[config.mk]
export PLATFORM = ihp-sg13g2
export DESIGN_NAME = farbborg_scanner
export DESIGN_NICKNAME = d
export VERILOG_FILES = /design/src/rtl/farbborg_scanner.sv
export SDC_FILE = /design/constraint.sdc
export NUM_CORES = 2
export LEC_CHECK = 0
export BUFFER_PORTS_ARGS = -buffer_cell sg13g2_buf_2
export CAP_MARGIN = 20
export CORE_MARGIN = 17
export CORE_UTILIZATION = 63
export CTS_CLUSTER_DIAMETER = 50
export DETAILED_ROUTE_END_ITERATION = 12
export GPL_TIMING_DRIVEN = 0
export PLACE_DENSITY_LB_ADDON = 0.12
export SLEW_MARGIN = 20
export SYNTH_ARGS = -nofsm -noshare
export SYNTH_HDL_FRONTEND = slang
export SYNTH_SLANG_ARGS = --single-unit
export TNS_END_PERCENT = 50
[constraint.sdc]
create_clock -name clk -period 3.1 [get_ports clk]
set_clock_uncertainty 0.15 [all_clocks]
set_input_delay 0.31 -clock clk [delete_from_list [all_inputs] [get_ports clk]]
set_output_delay 0.31 -clock clk [all_outputs]
set_load 0.05 [all_outputs]
[src/rtl/farbborg_scanner.sv]
`default_nettype none
// ============================================================================
// farbborg_scanner: multiplexed LED-cube plane scanner with 8-bit PWM per channel
// Revision: 1.0
// ============================================================================
module farbborg_scanner #(
  parameter int PLANES    = 8,
  parameter int BASE      = 0,
  parameter int PRESCALE  = 4,
  parameter int BLANK_CYC = 8
) (
  input  logic              clk,
  input  logic              reset,
  input  logic              enable,
  output logic [8:0]        addrb,
  input  logic [31:0]       dob,
  output logic [PLANES-1:0] plane_sel,
  output logic [63:0]       col,
  output logic              frame_start
);

  localparam int PLANE_W = (PLANES > 1) ? $clog2(PLANES) : 1;
  localparam int PRE_W   = (PRESCALE > 1) ? $clog2(PRESCALE) : 1;
  localparam int BLK_W   = (BLANK_CYC > 1) ? $clog2(BLANK_CYC) : 1;

  localparam logic [8:0]         C_BASE       = 9'(BASE);
  localparam logic [PLANE_W-1:0] C_PLANE_LAST = PLANE_W'(PLANES - 1);
  localparam logic [PLANE_W-1:0] C_PLANE_ONE  = PLANE_W'(1);
  localparam logic [PRE_W-1:0]   C_PRE_MAX    = PRE_W'(PRESCALE - 1);
  localparam logic [PRE_W-1:0]   C_PRE_ONE    = PRE_W'(1);
  localparam logic [BLK_W-1:0]   C_BLK_MAX    = BLK_W'(BLANK_CYC - 1);
  localparam logic [BLK_W-1:0]   C_BLK_ONE    = BLK_W'(1);

  typedef enum logic [1:0] {
    ST_BLANK = 2'd0,
    ST_FETCH = 2'd1,
    ST_PWM   = 2'd2
  } state_t;

  state_t              state_q;
  logic [PLANE_W-1:0]  plane_q;
  logic [BLK_W-1:0]    blk_q;
  logic [4:0]          fetch_q;
  logic [PRE_W-1:0]    pre_q;
  logic [7:0]          pwm_q;
  logic [8:0]          addrb_q;
  logic [PLANES-1:0]   plane_sel_q;
  logic [63:0]         col_q;
  logic                frame_start_q;
  logic [479:0]        shadow_q;
  logic [511:0]        disp_q;

  logic [7:0]          pwm_d;
  logic [63:0]         lit_d;
  logic [511:0]        fetched_w;
  logic [511:0]        bright_w;
  logic [PLANES-1:0]   onehot_w;
  logic [8:0]          plane_base_w;
  logic [3:0]          cap_w;

  // Word 15 arrives on the FETCH->PWM edge itself, so it bypasses the shadow bank.
  assign fetched_w    = {dob, shadow_q};
  assign plane_base_w = C_BASE + 9'({plane_q, 4'b0000});
  assign cap_w        = fetch_q[3:0] - 4'd1;

  always_comb begin
    pwm_d = 8'd0;
    if (state_q == ST_PWM) begin
      pwm_d = (pre_q == C_PRE_MAX) ? pwm_q + 8'd1 : pwm_q;
    end
  end

  // Next col value uses the bank that will be displayed after this edge.
  always_comb begin
    bright_w = (state_q == ST_FETCH) ? fetched_w : disp_q;
    for (int i = 0; i < 64; i++) begin
      lit_d[i] = bright_w[8*i +: 8] > pwm_d;
    end
  end

  always_comb begin
    onehot_w = '0;
    for (int i = 0; i < PLANES; i++) begin
      if (plane_q == PLANE_W'(i)) onehot_w[i] = 1'b1;
    end
  end

  always_ff @(posedge clk) begin
    if (reset) begin
      state_q       <= ST_BLANK;
      plane_q       <= '0;
      blk_q         <= '0;
      fetch_q       <= 5'd0;
      pre_q         <= '0;
      pwm_q         <= 8'd0;
      addrb_q       <= 9'd0;
      plane_sel_q   <= '0;
      col_q         <= 64'd0;
      frame_start_q <= 1'b0;
      shadow_q      <= '0;
      disp_q        <= '0;
    end else begin
      frame_start_q <= 1'b0;
      case (state_q)
        ST_BLANK: begin
          plane_sel_q <= '0;
          col_q       <= 64'd0;
          if (!enable) begin
            blk_q <= '0;
          end else if (blk_q == C_BLK_MAX) begin
            blk_q         <= '0;
            state_q       <= ST_FETCH;
            fetch_q       <= 5'd0;
            addrb_q       <= plane_base_w;
            frame_start_q <= (plane_q == '0);
          end else begin
            blk_q <= blk_q + C_BLK_ONE;
          end
        end

        ST_FETCH: begin
          if (!enable) begin
            state_q <= ST_BLANK;
            blk_q   <= '0;
          end else begin
            if (fetch_q != 5'd0 && fetch_q != 5'd16) begin
              shadow_q[{cap_w, 5'd0} +: 32] <= dob;
            end
            if (fetch_q == 5'd16) begin
              state_q     <= ST_PWM;
              disp_q      <= fetched_w;
              col_q       <= lit_d;
              plane_sel_q <= onehot_w;
              pwm_q       <= 8'd0;
              pre_q       <= '0;
            end else begin
              fetch_q <= fetch_q + 5'd1;
              if (fetch_q < 5'd15) addrb_q <= addrb_q + 9'd1;
            end
          end
        end

        ST_PWM: begin
          if (!enable) begin
            state_q     <= ST_BLANK;
            blk_q       <= '0;
            plane_sel_q <= '0;
            col_q       <= 64'd0;
          end else if (pwm_q == 8'd254 && pre_q == C_PRE_MAX) begin
            state_q     <= ST_BLANK;
            blk_q       <= '0;
            plane_sel_q <= '0;
            col_q       <= 64'd0;
            plane_q     <= (plane_q == C_PLANE_LAST) ? '0 : plane_q + C_PLANE_ONE;
          end else begin
            col_q <= lit_d;
            pwm_q <= pwm_d;
            pre_q <= (pre_q == C_PRE_MAX) ? '0 : pre_q + C_PRE_ONE;
          end
        end

        default: begin
          state_q <= ST_BLANK;
        end
      endcase
    end
  end

  assign addrb       = addrb_q;
  assign plane_sel   = plane_sel_q;
  assign col         = col_q;
  assign frame_start = frame_start_q;

endmodule
`default_nettype wire

==> implementation parameters <==
Parameter                              Value

Run status
  Outcome    finished with violations
  Failing checks    fanout limit, setup timing

Clocking
  Number of levels in the clock H-tree    5
  Clock edge transition at the registers on the reported setup and hold paths    0.02 ns
  TritonCTS buffer count    212
  Root Driver    buf_16
  Clock latency of the later-clocked register in the worst-skew pair    0.44 ns
  CTS Buffer Depth    4
  Sinks on Clock Net    1097
  Clock tree from TritonCTS    done

Timing
  Hold Slack    approximately 0.14 ns
  Slew headroom    0.654
  Max-fanout violation count    5
  Total negative setup slack    -0.482 ns
  Slew of the pin with the lowest slew margin    0.868 ns
  Period minus WS final    3.18 ns
  Worst setup margin    -0.0774 ns
  Unrepaired setup endpoints after global routing    yes
  Final setup vio count    21
  F_max    0.315 GHz
  Max Transition Viols Final    0
  Period utilisation layout    1.02
  Number of hold violations in the final report    0

Place
  Final weighted congestion in routability-driven placement    0.661
  HPWL after detailed placement    roughly 350 mm
  Port Buffers    82

Job
  Max capacitance violation total    0

Routing
  Number of nets still failing antenna checks after routing    0
  Aggregate routed wire length    458 mm
  DRC violation count after routing    0
  Ratio of routed vias to standard cells    7.42
  Detailed-route wire length per cell    49.3 um
  Number of vias in the routed layout    68900
  Pre-Repair DR Iteration Count    6
  Starting DRT DRC Count    11300

Power
  Switching power share of the total    0.164
  Pwr Density    267 mW/mm^2
  Total power consumption of the routed design    35.9 mW
  Peak supply drop    19.8 mV
  Combinational group share of total power    0.021
  Switching power of the nets    5.91 mW
  Clock power share    0.445
  Sequential fraction of design power    0.534
  P_leak    3170 nW
  Internal cell power    30.0 mW

Logic synthesis
  Post-synthesis average cell area    15.2 um^2
  Sequential fraction of the synthesis area    0.491
  Summed instance area of the synthesized netlist    0.110 mm^2
  Number of instances in the synthesized netlist    7211
  Post-synth cell types    36
  Warning count from the yosys run    1
  Total of flip-flops plus latches after synthesis    1097

Global route
  GR Overflow Total    0
  Antenna violations before repair    8
  First-pass GRT wire length    600 mm
  Vias in the first global route    59000
  Pin count of the biggest net entering global routing    17
  Global-route usage over all layers    0.281

Critical path
  Worst setup EP type    flop
  Crit path required time    ~3.2 ns
  Maximum fanout along the worst path    8
  Worst setup startpoint    pre_q[0]
  CP Launch Type    flop
  Setup CP Type    flop to flop
  Signal arrival time at the worst endpoint    3.32 ns
  Launch instance of the worst register-to-register path    pre_q[0]
  R2R setup slack    -0.08 ns

Floorplanning
  Io pins    117
  Die Outline Area    between 0.2 and 0.25 mm^2
  Area of the core region    between 0.15 and 0.2 mm^2
  Die Wd    around 450 um
  Initial Utilization    0.638
  Number of well taps    0
  Height of the die    451 um
  Floorplan row count    109

Hold path
  HP Start    dob[21]
  Type of the most critical hold path    input pin to flop

Finish
  Util after Layout    0.784
  Layout fillers    7120
  Count of nets after finishing    9218
  Fraction of final layout cells with drive strength greater than 1    0.0971
  Area added between synthesis and finish    22.9%
==> layout by cell type, fill, tap and decap left out, types with 67 or more instances in the layout <==
master,instances
o21ai_1,323
nand2b_1,76
buf_1,791
mux2_1,338
buf_2,358
a221oi_1,74
nor2_1,516
buf_16,221
nand2_1,1844
nand3_1,284
buf_4,170
a21oi_1,1220
inv_1,75
nor3_1,67
a22oi_1,208
buf_8,94
and2_1,177
dfrbpq_1,1097
tiehi,1097
==> flip-flops by register name, summed over array words and instances, names as in the netlist <==
signal / flops
shadow_q: 480
plane_sel: 8
fetch_q: 5
pwm_q: 8
col: 64
plane_q: 3
blk_q: 3
frame_start: 1
state_q: 2
addrb: 9
disp_q: 512
pre_q: 2
==> repair_timing <==
item | 4_1_cts | 5_1_grt
setup endpoints to repair | 124 | 87
hold buffers | 1 | 0
gates resized for setup | 248 | 65
endpoints found under the hold margin | 2 | 0
pin swaps | 6 | 5
setup buffers | 5 | 2
==> final timing paths <==
path / to / depth (start not counted)
setup reg to reg: col[57] / 15
setup / recovery: col[57] / 15
hold reg to reg: disp_q[207] / 2
hold / removal: shadow_q[469] / 3
==> synth_stat cells (all sizes together) <==
cell type / n / area (um^2)
nand2: 1848 / 13400
a21oi: 1221 / 11100
dfrbpq: 1097 / 53700
buf: 737 / 7170
nor2: 520 / 3790
mux2: 338 / 6130
o21ai: 323 / 2930
nand3: 284 / 2580
a22oi: 208 / 2260
and2: 177 / 1610
nand2b: 76 / 689
a221oi: 74 / 1070
nor3: 69 / 640
or2: 59 / 535
inv: 49 / 281
a21o: 44 / 559
nor4: 21 / 272
or3: 16 / 203
nor2b: 15 / 136
nand4: 10 / 109
xnor2: 7 / 102
xor2: 5 / 72.6
nand3b: 4 / 50.8
and4: 3 / 43.5
or4: 3 / 43.5
and3: 2 / 25.4
tiehi: 1 / 7.26
==> stage by stage <==
stage | worst slack (ns) | cells | instance area, um^2
finish | -0.0774 | 9288 | 135000
detailed placement | -2.70 | 8961 | 122000
floorplan | 1.27 | 8307 | 117000
global placement | 0.171 | 8389 | 118000
global route | -0.00862 | 9286 | 135000
CTS | 0.00126 | 9271 | 134000
==> layout make-up <==
type,instances,area [um^2],area share
diodes,15,81.6,0.000606
plain buffers,737,7330,0.0544
clock buffers,236,10300,0.0766
clock inverters,68,486,0.00361
inverters,49,281,0.00209
multi-input cells,5327,48400,0.359
flip-flops and latches,1097,53700,0.399
tie cells,1097,7960,0.0591
repair buffers,662,6070,0.0451
==> layer usage <==
layer | up-vias | wire length (um) | track usage
Metal3 | 8038 | 186000 | 0.438
Metal4 | 1715 | 104000 | 0.146
Metal1 | 28200 | - | -
Metal5 | - | 21300 | 0.0200
Metal2 | 31000 | 147000 | 0.538
==> critical path, stage by stage (launching register included) <==
cell and delay (ns):
dfrbpq_1 0.21, buf_16 0.09, buf_2 0.12, and4_1 0.18
buf_1 0.11, nand3_1 0.09, buf_1 0.15, o21ai_1 0.13
buf_1 0.11, buf_4 0.13, buf_1 0.44, buf_2 0.28
buf_2 0.31, a221oi_1 0.28, o21ai_1 0.17, o21ai_1 0.07
==> power by group through the flow <==
stage / logic, mW / clock network [mW] / registers [mW]
2_1_floorplan: 0.293 / 0 / 19.3
6_report: 0.763 / 16.0 / 19.2
3_3_place_gp: 0.596 / 0 / 19.3
4_1_cts: 0.671 / 15.7 / 19.2
3_5_place_dp: 0.668 / 0 / 19.3
5_1_grt: 0.766 / 16.2 / 19.2
==> logic make-up after synthesis <==
logic type	count (synthesis)	synth area share
compound gates	1870	0.163
mux	338	0.0560
other cells	1	0.0000663
xor+xnor	12	0.00159
flops	1097	0.491
buf+inv	786	0.0680
simple gates	3107	0.220
Power figures use the tool's default switching activity.
